===== config.mk =====
export PLATFORM = asap7
export DESIGN_NAME = controlador_linha_envase_flat
export DESIGN_NICKNAME = d
export VERILOG_FILES = /design/src/rtl/controlador_linha_envase_pkg.sv /design/src/rtl/controlador_linha_envase_if.sv /design/src/rtl/controlador_linha_envase_detector_borda.sv /design/src/rtl/controlador_linha_envase.sv /design/src/flat_wrapper.sv
export SDC_FILE = /design/constraint.sdc
export NUM_CORES = 1
export LEC_CHECK = 0
export BUFFER_PORTS_ARGS = -buffer_cell BUFx2_ASAP7_75t_R
export CORE_MARGIN = 2.5
export CORE_UTILIZATION = 50
export CORNER = BC
export DETAILED_ROUTE_END_ITERATION = 8
export MAX_ROUTING_LAYER = M5
export PLACE_DENSITY_LB_ADDON = 0.2
export SLEW_MARGIN = 20
export SYNTH_ARGS = -nofsm -noshare
export SYNTH_HDL_FRONTEND = slang
export SYNTH_SLANG_ARGS = --single-unit
export TNS_END_PERCENT = 10

===== constraint.sdc =====
# times in ps, capacitances in fF
create_clock -name clk -period 230 [get_ports clk]
set_clock_uncertainty 10 [all_clocks]
set_input_delay 46 -clock clk [delete_from_list [all_inputs] [get_ports clk]]
set_output_delay 46 -clock clk [all_outputs]
set_load 1 [all_outputs]

===== src/rtl/controlador_linha_envase_pkg.sv =====
// Shared definitions for the bottling line sequencer: state codes, default
// parameter values and the register widths derived from them.
package controlador_linha_envase_pkg;

    localparam int unsigned GARRAFAS_POR_DUZIA_DEF = 12;
    localparam int unsigned FILL_TIMEOUT_DEF       = 1000;
    localparam int unsigned CAP_CYCLES_DEF         = 50;
    localparam int unsigned MAX_ROLHAS_DEF         = 20;
    localparam int unsigned ROLHAS_INICIAIS_DEF    = 20;
    localparam int unsigned REFILL_ROLHAS_DEF      = 15;

    // One timer serves FILL and CAP, so it is sized for the longer of the two.
    localparam int unsigned TIMER_MAX  = (FILL_TIMEOUT_DEF > CAP_CYCLES_DEF) ?
                                         FILL_TIMEOUT_DEF : CAP_CYCLES_DEF;
    localparam int unsigned TIMER_W    = $clog2(TIMER_MAX);
    localparam int unsigned GARRAFAS_W = $clog2(GARRAFAS_POR_DUZIA_DEF);
    localparam int unsigned ROLHAS_W   = $clog2(MAX_ROLHAS_DEF + 1);
    localparam int unsigned ESTADO_W   = 3;

    typedef enum logic [ESTADO_W-1:0] {
        StIdle      = 3'd0,
        StTransport = 3'd1,
        StFill      = 3'd2,
        StCap       = 3'd3,
        StInspect   = 3'd4,
        StFault     = 3'd5
    } estado_e;

endpackage


===== src/rtl/controlador_linha_envase_if.sv =====
// Operator/sensor/actuator bundle of the bottling line. The line controller
// takes the slave side; whatever drives sensors and buttons takes the master.
interface controlador_linha_envase_if;
    import controlador_linha_envase_pkg::*;

    logic                  start_i;
    logic                  stop_i;
    logic                  sensor_posicao_i;
    logic                  sensor_nivel_i;
    logic                  cq_valid_i;
    logic                  cq_ok_i;
    logic                  reabastecer_i;
    logic                  ack_alarme_i;

    logic                  motor_on_o;
    logic                  valvula_on_o;
    logic                  vedacao_on_o;
    logic                  descarte_o;
    logic                  incr_duzia_o;
    logic                  alarme_o;
    logic [ESTADO_W-1:0]   estado_o;
    logic [GARRAFAS_W-1:0] garrafas_o;
    logic [ROLHAS_W-1:0]   rolhas_o;

    modport master (
        output start_i, stop_i, sensor_posicao_i, sensor_nivel_i,
               cq_valid_i, cq_ok_i, reabastecer_i, ack_alarme_i,
        input  motor_on_o, valvula_on_o, vedacao_on_o, descarte_o,
               incr_duzia_o, alarme_o, estado_o, garrafas_o, rolhas_o
    );

    modport slave (
        input  start_i, stop_i, sensor_posicao_i, sensor_nivel_i,
               cq_valid_i, cq_ok_i, reabastecer_i, ack_alarme_i,
        output motor_on_o, valvula_on_o, vedacao_on_o, descarte_o,
               incr_duzia_o, alarme_o, estado_o, garrafas_o, rolhas_o
    );

endinterface


===== src/rtl/controlador_linha_envase_detector_borda.sv =====
// Rising-edge detector: one register holds the previous sample, the pulse is
// high during the cycle in which the input is first seen high.
module controlador_linha_envase_detector_borda (
    input  logic clk,
    input  logic reset,
    input  logic sinal_i,
    output logic pulso_o
);

    logic anterior_q;

    // Remember last cycle's level of the input.
    always_ff @(posedge clk or posedge reset) begin
        if (reset) begin
            anterior_q <= 1'b0;
        end else begin
            anterior_q <= sinal_i;
        end
    end

    assign pulso_o = sinal_i & ~anterior_q;

endmodule


===== src/rtl/controlador_linha_envase.sv =====
// Bottling line master sequencer: conveyor, fill, cap, inspection, approved
// bottle counting with a dozen pulse, cork stock and fault alarm.
module controlador_linha_envase
    import controlador_linha_envase_pkg::*;
#(
    parameter int unsigned GARRAFAS_POR_DUZIA = GARRAFAS_POR_DUZIA_DEF,
    parameter int unsigned FILL_TIMEOUT       = FILL_TIMEOUT_DEF,
    parameter int unsigned CAP_CYCLES         = CAP_CYCLES_DEF,
    parameter int unsigned MAX_ROLHAS         = MAX_ROLHAS_DEF,
    parameter int unsigned ROLHAS_INICIAIS    = ROLHAS_INICIAIS_DEF,
    parameter int unsigned REFILL_ROLHAS      = REFILL_ROLHAS_DEF
) (
    input logic                       clk,
    input logic                       reset,
    controlador_linha_envase_if.slave linha_io
);

    // Two spare bits so refill arithmetic cannot wrap before saturation.
    localparam int unsigned SomaW = ROLHAS_W + 2;

    logic start_p, stop_p, posicao_p, cq_p, reab_p, ack_p;

    controlador_linha_envase_detector_borda u_borda_start (
        .clk(clk), .reset(reset), .sinal_i(linha_io.start_i), .pulso_o(start_p)
    );
    controlador_linha_envase_detector_borda u_borda_stop (
        .clk(clk), .reset(reset), .sinal_i(linha_io.stop_i), .pulso_o(stop_p)
    );
    controlador_linha_envase_detector_borda u_borda_posicao (
        .clk(clk), .reset(reset), .sinal_i(linha_io.sensor_posicao_i), .pulso_o(posicao_p)
    );
    controlador_linha_envase_detector_borda u_borda_cq (
        .clk(clk), .reset(reset), .sinal_i(linha_io.cq_valid_i), .pulso_o(cq_p)
    );
    controlador_linha_envase_detector_borda u_borda_reab (
        .clk(clk), .reset(reset), .sinal_i(linha_io.reabastecer_i), .pulso_o(reab_p)
    );
    controlador_linha_envase_detector_borda u_borda_ack (
        .clk(clk), .reset(reset), .sinal_i(linha_io.ack_alarme_i), .pulso_o(ack_p)
    );

    estado_e               estado_q, estado_d;
    logic [TIMER_W-1:0]    timer_q, timer_d;
    logic [GARRAFAS_W-1:0] garrafas_q, garrafas_d;
    logic [ROLHAS_W-1:0]   rolhas_q, rolhas_d;
    logic                  stop_q, stop_d;
    logic                  descarte_q, descarte_d;
    logic                  incr_q, incr_d;
    logic                  motor_q, valvula_q, vedacao_q, alarme_q;
    logic                  consome_rolha;
    logic [SomaW-1:0]      soma_rolhas;

    // Next state, shared timer, bottle counter, stop latch and output pulses.
    always_comb begin
        estado_d      = estado_q;
        timer_d       = timer_q;
        garrafas_d    = garrafas_q;
        stop_d        = stop_q | stop_p;
        descarte_d    = 1'b0;
        incr_d        = 1'b0;
        consome_rolha = 1'b0;
        case (estado_q)
            StIdle: begin
                stop_d = 1'b0;
                // A simultaneous stop cancels the start.
                if (start_p && !stop_p) begin
                    estado_d = StTransport;
                end
            end
            StTransport: begin
                if (posicao_p) begin
                    estado_d = StFill;
                    timer_d  = '0;
                end
            end
            StFill: begin
                // Level reached takes priority over a timeout in the same cycle.
                if (linha_io.sensor_nivel_i) begin
                    if (rolhas_q != '0) begin
                        estado_d = StCap;
                        timer_d  = '0;
                    end else begin
                        estado_d = StFault;
                    end
                end else if (timer_q == TIMER_W'(FILL_TIMEOUT - 1)) begin
                    estado_d = StFault;
                end else begin
                    timer_d = timer_q + TIMER_W'(1);
                end
            end
            StCap: begin
                if (timer_q == TIMER_W'(CAP_CYCLES - 1)) begin
                    estado_d      = StInspect;
                    consome_rolha = 1'b1;
                end else begin
                    timer_d = timer_q + TIMER_W'(1);
                end
            end
            StInspect: begin
                if (cq_p) begin
                    if (linha_io.cq_ok_i) begin
                        if (garrafas_q == GARRAFAS_W'(GARRAFAS_POR_DUZIA - 1)) begin
                            garrafas_d = '0;
                            incr_d     = 1'b1;
                        end else begin
                            garrafas_d = garrafas_q + GARRAFAS_W'(1);
                        end
                    end else begin
                        descarte_d = 1'b1;
                    end
                    if (stop_q || stop_p) begin
                        estado_d = StIdle;
                        stop_d   = 1'b0;
                    end else begin
                        estado_d = StTransport;
                    end
                end
            end
            StFault: begin
                if (ack_p) begin
                    estado_d = StIdle;
                    stop_d   = 1'b0;
                end
            end
            default: begin
                estado_d = StIdle;
            end
        endcase
    end

    // Cork stock: consume one per capped bottle, add refills, saturate at the maximum.
    always_comb begin
        soma_rolhas = {2'b00, rolhas_q};
        if (consome_rolha) begin
            soma_rolhas = soma_rolhas - SomaW'(1);
        end
        if (reab_p) begin
            soma_rolhas = soma_rolhas + SomaW'(REFILL_ROLHAS);
        end
        if (soma_rolhas > SomaW'(MAX_ROLHAS)) begin
            soma_rolhas = SomaW'(MAX_ROLHAS);
        end
        rolhas_d = soma_rolhas[ROLHAS_W-1:0];
    end

    // State, counters and registered actuator outputs decoded from the next state.
    always_ff @(posedge clk or posedge reset) begin
        if (reset) begin
            estado_q   <= StIdle;
            timer_q    <= '0;
            garrafas_q <= '0;
            rolhas_q   <= ROLHAS_W'(ROLHAS_INICIAIS);
            stop_q     <= 1'b0;
            descarte_q <= 1'b0;
            incr_q     <= 1'b0;
            motor_q    <= 1'b0;
            valvula_q  <= 1'b0;
            vedacao_q  <= 1'b0;
            alarme_q   <= 1'b0;
        end else begin
            estado_q   <= estado_d;
            timer_q    <= timer_d;
            garrafas_q <= garrafas_d;
            rolhas_q   <= rolhas_d;
            stop_q     <= stop_d;
            descarte_q <= descarte_d;
            incr_q     <= incr_d;
            motor_q    <= (estado_d == StTransport) || (estado_d == StInspect);
            valvula_q  <= (estado_d == StFill);
            vedacao_q  <= (estado_d == StCap);
            alarme_q   <= (estado_d == StFault);
        end
    end

    assign linha_io.motor_on_o   = motor_q;
    assign linha_io.valvula_on_o = valvula_q;
    assign linha_io.vedacao_on_o = vedacao_q;
    assign linha_io.descarte_o   = descarte_q;
    assign linha_io.incr_duzia_o = incr_q;
    assign linha_io.alarme_o     = alarme_q;
    assign linha_io.estado_o     = estado_q;
    assign linha_io.garrafas_o   = garrafas_q;
    assign linha_io.rolhas_o     = rolhas_q;

endmodule


===== src/flat_wrapper.sv =====
// flat-port wrapper written by rule: the top's interface ports become plain ports
module controlador_linha_envase_flat import controlador_linha_envase_pkg::*;
#(
    parameter int unsigned GARRAFAS_POR_DUZIA = GARRAFAS_POR_DUZIA_DEF,
    parameter int unsigned FILL_TIMEOUT       = FILL_TIMEOUT_DEF,
    parameter int unsigned CAP_CYCLES         = CAP_CYCLES_DEF,
    parameter int unsigned MAX_ROLHAS         = MAX_ROLHAS_DEF,
    parameter int unsigned ROLHAS_INICIAIS    = ROLHAS_INICIAIS_DEF,
    parameter int unsigned REFILL_ROLHAS      = REFILL_ROLHAS_DEF
)
  (clk, reset, linha_io_start_i, linha_io_stop_i, linha_io_sensor_posicao_i, linha_io_sensor_nivel_i, linha_io_cq_valid_i, linha_io_cq_ok_i, linha_io_reabastecer_i, linha_io_ack_alarme_i, linha_io_motor_on_o, linha_io_valvula_on_o, linha_io_vedacao_on_o, linha_io_descarte_o, linha_io_incr_duzia_o, linha_io_alarme_o, linha_io_estado_o, linha_io_garrafas_o, linha_io_rolhas_o);
  controlador_linha_envase_if linha_io_i ();
  input logic clk;
  input logic reset;
  input wire logic [$bits(linha_io_i.start_i)-1:0] linha_io_start_i;
  input wire logic [$bits(linha_io_i.stop_i)-1:0] linha_io_stop_i;
  input wire logic [$bits(linha_io_i.sensor_posicao_i)-1:0] linha_io_sensor_posicao_i;
  input wire logic [$bits(linha_io_i.sensor_nivel_i)-1:0] linha_io_sensor_nivel_i;
  input wire logic [$bits(linha_io_i.cq_valid_i)-1:0] linha_io_cq_valid_i;
  input wire logic [$bits(linha_io_i.cq_ok_i)-1:0] linha_io_cq_ok_i;
  input wire logic [$bits(linha_io_i.reabastecer_i)-1:0] linha_io_reabastecer_i;
  input wire logic [$bits(linha_io_i.ack_alarme_i)-1:0] linha_io_ack_alarme_i;
  output wire logic [$bits(linha_io_i.motor_on_o)-1:0] linha_io_motor_on_o;
  output wire logic [$bits(linha_io_i.valvula_on_o)-1:0] linha_io_valvula_on_o;
  output wire logic [$bits(linha_io_i.vedacao_on_o)-1:0] linha_io_vedacao_on_o;
  output wire logic [$bits(linha_io_i.descarte_o)-1:0] linha_io_descarte_o;
  output wire logic [$bits(linha_io_i.incr_duzia_o)-1:0] linha_io_incr_duzia_o;
  output wire logic [$bits(linha_io_i.alarme_o)-1:0] linha_io_alarme_o;
  output wire logic [$bits(linha_io_i.estado_o)-1:0] linha_io_estado_o;
  output wire logic [$bits(linha_io_i.garrafas_o)-1:0] linha_io_garrafas_o;
  output wire logic [$bits(linha_io_i.rolhas_o)-1:0] linha_io_rolhas_o;
  assign linha_io_i.start_i = linha_io_start_i;
  assign linha_io_i.stop_i = linha_io_stop_i;
  assign linha_io_i.sensor_posicao_i = linha_io_sensor_posicao_i;
  assign linha_io_i.sensor_nivel_i = linha_io_sensor_nivel_i;
  assign linha_io_i.cq_valid_i = linha_io_cq_valid_i;
  assign linha_io_i.cq_ok_i = linha_io_cq_ok_i;
  assign linha_io_i.reabastecer_i = linha_io_reabastecer_i;
  assign linha_io_i.ack_alarme_i = linha_io_ack_alarme_i;
  assign linha_io_motor_on_o = linha_io_i.motor_on_o;
  assign linha_io_valvula_on_o = linha_io_i.valvula_on_o;
  assign linha_io_vedacao_on_o = linha_io_i.vedacao_on_o;
  assign linha_io_descarte_o = linha_io_i.descarte_o;
  assign linha_io_incr_duzia_o = linha_io_i.incr_duzia_o;
  assign linha_io_alarme_o = linha_io_i.alarme_o;
  assign linha_io_estado_o = linha_io_i.estado_o;
  assign linha_io_garrafas_o = linha_io_i.garrafas_o;
  assign linha_io_rolhas_o = linha_io_i.rolhas_o;
  controlador_linha_envase #(.GARRAFAS_POR_DUZIA(GARRAFAS_POR_DUZIA), .FILL_TIMEOUT(FILL_TIMEOUT), .CAP_CYCLES(CAP_CYCLES), .MAX_ROLHAS(MAX_ROLHAS), .ROLHAS_INICIAIS(ROLHAS_INICIAIS), .REFILL_ROLHAS(REFILL_ROLHAS)) u_core (.clk(clk), .reset(reset), .linha_io(linha_io_i));
endmodule

==> results of run 1 <==
## through the flow
| stage | worst slack (ps) | hold WS (ps) | cell area (um2) | utilization |
|---|---|---|---|---|
| finish | -10.0 | 6.29 | 38.0 | 0.679 |
| global route | -15.1 | 3.84 | 38.0 | 0.679 |
| CTS | -10.1 | 5.69 | 38.0 | 0.679 |
| detailed placement | -6.27 | 37.2 | 36.5 | 0.653 |
| global placement | -4.17 | 36.3 | 36.5 | 0.653 |
| floorplan | -10.6 | 26.0 | 31.2 | - |
## power by group
group	internal, mW	switching, mW	total (mW)
logic	0.297	0.288	0.585
registers	0.248	0.0360	0.284
clock network	0.0805	0.0801	0.161
## final timing paths
check / end / slack [ps] / cells after the start
setup / recovery: u_core.linha_io.rolhas_o[1] / -10 / 8
hold / removal: u_core.u_borda_posicao.anterior_q / 6 / 2
setup reg to reg: u_core.linha_io.rolhas_o[1] / -10 / 8
hold reg to reg: u_core.stop_q / 37 / 3
max in group asynchronous: u_core.timer_q[1] / 133 / 3
min in group asynchronous: u_core.linha_io.rolhas_o[3] / 10 / 2
## layout by cell type (no fill, tap or decap), drive strengths merged, types with 2 or more instances in the layout
cell / n
AND2: 14
AND3: 14
AND4: 13
AND5: 4
AO21: 11
AO22: 2
AO221: 2
AOI21: 6
AOI211: 2
BUF: 72
DFFASRHQN: 35
INV: 36
NAND2: 10
NOR2: 6
OA21: 6
OA211: 2
OAI21: 8
OR2: 5
OR3: 9
OR4: 3
TIEHI: 35
XNOR2: 2
## worst max-delay path: cells and delay by family, from the launching register on
kind | cells | cell delay [ps]
AOI/OAI and AO/OA | 2 | 43
DFF | 1 | 48
xor gates and xnor gates | 1 | 30
buffers and inverters | 1 | 9
adders and majority gates | 1 | 17
and+or+nand+nor | 3 | 70
## kinds of logic (layout without fill, tap and decap cells)
logic type,Yosys count,in the layout,synth area share
simple gates,81,81,0.266
compound gates,43,43,0.169
xor+xnor,3,3,0.0162
fa+ha+maj,2,2,0.0113
other cells,1,35,0.00147
flops,35,35,0.447
buf+inv,45,108,0.0898
## layout make-up
| cell class | count | area (um2) | area share |
|---|---|---|---|
| Tie cell | 35 | 1.53 | 0.0403 |
| Clock buffer | 7 | 0.773 | 0.0204 |
| Multi-Input combinational cell | 129 | 13.8 | 0.364 |
| Inverter | 35 | 1.59 | 0.0419 |
| Sequential cell | 35 | 13.3 | 0.349 |
| Clock inverter | 1 | 0.0729 | 0.00192 |
| Timing Repair Buffer | 65 | 5.32 | 0.140 |
| Tap cell | 54 | 1.57 | 0.0415 |
## metal layers
| metal | part of all wire | vias up | global-route usage |
|---|---|---|---|
| M6 | 0 | 0 | - |
| M2 | 0.41 | 1157 | 0.101 |
| M5 | 0.034 | 0 | 0.0141 |
| M1 | - | 871 | - |
| M7 | 0 | - | - |
| M3 | 0.48 | 94 | 0.0915 |
| M4 | 0.071 | 22 | 0.0124 |
## registers in the layout, indices dropped and copies added, names as in the netlist
| register | cells |
|---|---|
| u_core.linha_io.rolhas_o | 5 |
| u_core.linha_io.vedacao_on_o | 1 |
| u_core.u_borda_cq.anterior_q | 1 |
| u_core.linha_io.garrafas_o | 4 |
| u_core.linha_io.estado_o | 3 |
| u_core.u_borda_posicao.anterior_q | 1 |
| u_core.linha_io.valvula_on_o | 1 |
| u_core.u_borda_ack.anterior_q | 1 |
| u_core.stop_q | 1 |
| u_core.timer_q | 10 |
| u_core.u_borda_reab.anterior_q | 1 |
| u_core.linha_io.incr_duzia_o | 1 |
| u_core.linha_io.alarme_o | 1 |
| u_core.u_borda_stop.anterior_q | 1 |
| u_core.u_borda_start.anterior_q | 1 |
| u_core.linha_io.descarte_o | 1 |
| u_core.linha_io.motor_on_o | 1 |
## repair_timing
action                                 in CTS  in global routing
gates resized for setup                     3                  1
hold buffers                                6                  0
pin swaps                                   7                  0
setup endpoints to repair                  15                 16
endpoints found under the hold margin       6                  0
==> out/summary.txt, run 1 <==
Initial Utilization -> 0.532
maximum vdd drop -> 5.76 mV
Synth-to-Final Area Change -> 27.8%
violated checks -> setup timing
Diodes inserted -> 0
H-tree depth -> 2
first-pass GRT wire length -> 975 um
outcome -> finished, violations left
WL final -> 581 um
critical path required time -> 246 ps
top-count cell post-synth -> DFFASRHQNx1
layout cell share with drive strength beyond 1 -> 0.394
filler instances -> 302
Final Hold Fails -> 0
setup violators final -> 8
HP Start -> linha_io_sensor_posicao_i
CTS root buffer -> BUFx2
HPWL after DPL -> 471 um
Worst Tran Pin Value -> 81.1 ps
Worst Setup SP -> u_core.timer_q[3]
FF-to-FF Start -> u_core.timer_q[3]
post-synthesis instance total -> 210
sequential area share after synthesis -> 0.447
Final Non-Filler Cells -> 361
GRT overflow -> 0
CP max stage delay -> 48 ps
M4 routed WL -> 41 um
crit path max-delay cell type -> DFFASRHQNx1
Tot Pwr -> 1.03 mW
largest net degree at the start of global routing -> 25
via count -> 2144
Netlist cell types -> 40
Clock transition at path regs -> 26 ps
DIE HEIGHT -> 12.7 um
setup ws final -> -10.0 ps
Post-CTS Repair Setup Buffers -> 0
pins over their slew limit -> 0
max-cap violations -> 0
Setup CP Type -> flip-flop to flip-flop
syn_area_per_cell -> 0.141 um2
port bufs -> 27
core box area -> 55.9 um2
Die W -> 12.7 um
Synth Flop Type -> DFFASRHQNx1
area share of the largest cell type after synthesis -> 0.447
Max clock buf depth -> 2
Inst Count DP -> 347
Final min period -> 240 ps
endpoint type of the worst setup path -> flip-flop
Final period util -> 1.04
initial DRC count -> 44
I/O pin count -> 28
antenna-violating nets left -> 0
DIE AREA -> 161 um2
CP dominant cell by count -> AND4x1
Yosys top cell by area -> DFFASRHQNx1
Std-Cell Rows -> 27
routed len/inst -> 1.61 um
Post-synth ARST share -> 1.00
RSZ-0062 raised after global routing -> true
wire length on M3 -> 280 um
setup TNS -> -37.7 ps
most instantiated cells after synthesis -> DFFASRHQNx1 (35), INVx1 (31), AND2x2 (14)
Fmax -> 4170 MHz
nets -> 317
DR vias/cell -> 5.94
CTS tree -> built
total global-route track usage -> 0.0589
Relative slew margins -> 0.747
Static Leak -> 21.3 nW
yosys warns -> 1
DRT M2 WL -> 239 um
min-delay worst type -> input pin to flip-flop
drt drc -> 0
pwr dens -> 27100 nW/um2
FF+latch count, synth -> 35
ranking of synthesized cells by area -> DFFASRHQNx1 (45%), INVx1 (4.6%), AND2x2 (4.1%)
Critical Path AT -> 256 ps
DR pass1 iterations -> 4
mapped cell area -> 29.7 um2
worst skew pair latency -> 39 ps
crit-path cells -> AND4x1, AND4x1, AND4x1, INVx1, FAx1, XOR2x2, AO33x2, AO22x2
vias in the first global route -> 2113
total clock sinks -> 35
crit path launch type -> flip-flop
Crit Path Max Fanout -> 3
Final GP Congestion -> 0.596
CTS buffer count -> 5
(Power assumes the default switching activity.)
==> run 2: changes to the inputs <==
--- a/config.mk
+++ b/config.mk
@@ -6,6 +6,7 @@
 export NUM_CORES = 1
 export LEC_CHECK = 0
 export BUFFER_PORTS_ARGS = -buffer_cell BUFx2_ASAP7_75t_R
+export CAP_MARGIN = 20
 export CORE_MARGIN = 2.5
 export CORE_UTILIZATION = 50
 export CORNER = BC
==> constraint.sdc (replaced) <==
# times in ps, capacitances in fF
create_clock -name clk -period 230 [get_ports clk]
set_clock_uncertainty 10 [all_clocks]
set_input_delay 46 -clock clk [delete_from_list [all_inputs] [get_ports clk]]
set_output_delay 46 -clock clk [all_outputs]
set_load 5 [all_outputs]
==> out/summary.txt, run 2 (synthesis results as in run 1) <==
layout cell share with drive strength beyond 1 -> 0.396 (+0.00197)
Crit Path Max Fanout -> 3 (unchanged)
filler instances -> 303 (+0.33%)
Relative slew margins -> 0.753 (+0.00666)
Static Leak -> 21.4 nW (+0.60%)
FF-to-FF setup slack -> -10 ps (about the same)
GRT overflow -> 0 (unchanged)
initial DRC count -> 68 (+55%)
drt drc -> 0 (unchanged)
commonest non-fill, non-tap cell in the layout -> BUFx2
total clock sinks -> 35 (unchanged)
critical path required time -> 246 ps (about the same)
H-tree depth -> 2 (unchanged)
Final GP Congestion -> 0.595 (-0.12%)
max-cap violations -> 0 (unchanged)
CTS buffer count -> 5 (unchanged)
DRT M2 WL -> 236 um (-1.3%)
endpoint type of the worst setup path -> flip-flop
pins over their slew limit -> 0 (unchanged)
most frequent cells in the layout -> BUFx2 (38), DFFASRHQNx1 (35), TIEHIx1 (35)
worst skew pair latency -> 38 ps (about the same)
RSZ-0062 raised after global routing -> true
Final Hold Fails -> 0 (unchanged)
total global-route track usage -> 0.0573 (-0.00166)
nets -> 318 (+0.32%)
maximum vdd drop -> 7.79 mV (+35%)
Std-Cell Rows -> 27 (unchanged)
DIE HEIGHT -> 12.7 um (unchanged)
Worst Tran Pin Value -> 78.9 ps (-2.13 ps)
setup violators final -> 9 (+1)
first-pass GRT wire length -> 945 um (-3.1%)
I/O pin count -> 28 (unchanged)
setup TNS -> -39.7 ps (-1.97 ps)
M4 routed WL -> 45 um (+9.8%)
core box area -> 55.9 um2 (unchanged)
Initial Utilization -> 0.532 (unchanged)
Setup CP Type -> flip-flop to flip-flop
Tot Pwr -> 1.07 mW (+4.3%)
crit path launch type -> flip-flop
worst slack, placed -> -4.85 ps (+1.41 ps)
DR vias/cell -> 6.02 (+1.4%)
Diodes inserted -> 0 (unchanged)
antenna-violating nets left -> 0 (unchanged)
min-delay worst type -> input pin to flip-flop
vias in the first global route -> 2019 (-4.4%)
Post-CTS Repair Setup Buffers -> 0 (unchanged)
CTS tree -> built
largest net degree at the start of global routing -> 25 (unchanged)
setup ws final -> -10.4 ps (-0.393 ps)
Fmax -> 4160 MHz (-0.16%)
Largest Register -> u_core.timer_q
outcome -> finished, violations left
Largest register FFs -> 10 (unchanged)
CTS root buffer -> BUFx2
routed len/inst -> 1.58 um (-1.8%)
wire length on M3 -> 275 um (-1.8%)
Max clock buf depth -> 2 (unchanged)
Final period util -> 1.05 (+0.00171)
port bufs -> 27 (unchanged)
Final min period -> 240 ps (+0.393 ps)
Clock transition at path regs -> 24 ps (about the same)
violated checks -> setup timing
Die W -> 12.7 um (unchanged)
HPWL after DPL -> 461 um (-2.1%)
pwr dens -> 28200 nW/um2 (+4.0%)
via count -> 2181 (+1.7%)
Critical Path AT -> 256 ps (about the same)
WL final -> 572 um (-1.5%)
Synth-to-Final Area Change -> 28.1%
DIE AREA -> 161 um2 (unchanged)
DR pass1 iterations -> 4 (unchanged)
-- run 2: cell types whose count changed in the layout (fill, tap and decap cells not counted), sizes merged --
cell  before  now
BUF       72   73
-- run 2: path summary, 6_finish.rpt --
path	from	end	cells past startpoint
max	u_core.timer_q[2]	u_core.linha_io.rolhas_o[1]	8
min	linha_io_reabastecer_i	u_core.u_borda_reab.anterior_q	2
max reg2reg	u_core.timer_q[2]	u_core.linha_io.rolhas_o[1]	8
min reg2reg	u_core.stop_q	u_core.stop_q	3
max in group asynchronous	reset	u_core.timer_q[1]	3
min in group asynchronous	reset	u_core.linha_io.rolhas_o[0]	2
-- run 2: cell type report --
type / instances / area (um2) / area share
flip-flops and latches: 35 / 13.3 / 0.349
well taps: 54 / 1.57 / 0.0414
repair buffers: 66 / 5.41 / 0.142
clock buffers: 7 / 0.773 / 0.0203
inverters: 35 / 1.59 / 0.0418
clock inverters: 1 / 0.0729 / 0.00192
tie cells: 35 / 1.53 / 0.0402
multi-input cells: 129 / 13.8 / 0.364
-- run 2: per-layer routing --
layer	track usage	vias to the layer above	part of all wire
M3	0.0852	102	0.48
M6	-	0	0
M2	0.103	1182	0.41
M5	0.0102	0	0.024
M4	0.0151	24	0.079
M1	-	873	-
M7	-	-	0
-- run 2: where the power goes --
group / switching [mW] / total [mW] / internal, mW
Clock: 0.0776 / 0.158 / 0.0804
Sequential: 0.0370 / 0.285 / 0.248
Combinational: 0.329 / 0.630 / 0.301
Total: 0.444 / 1.07 / 0.629
-- run 2: per-stage QoR --
| step | hold WS, ps | util | instances | cell area [um2] |
|---|---|---|---|---|
| after floorplan | 26.0 | - | 244 | 31.2 |
| after global placement | 36.3 | 0.655 | 348 | 36.6 |
| after detailed placement | 37.0 | 0.655 | 348 | 36.6 |
| after CTS | 6.10 | 0.680 | 362 | 38.0 |
| after global routing | 3.73 | 0.681 | 362 | 38.1 |
| final | 7.22 | 0.681 | 362 | 38.1 |
-- run 2: timing repair --
item | CTS | global route
setup endpoints to repair | 14 | 16
hold endpoints to repair | 6 | 0
pin swaps | 6 | 0
hold buffers | 6 | 0
resized for setup | 3 | 1
cloned | 0 | 0
-- run 2: critical path: stages, from the launching register on --
cell and delay [ps]:
DFFASRHQNx1 48, AND4x1 24, AND4x1 25, AND4x1 23, INVx1 9, FAx1 17
XOR2x2 29, AO33x2 26, AO22x2 17
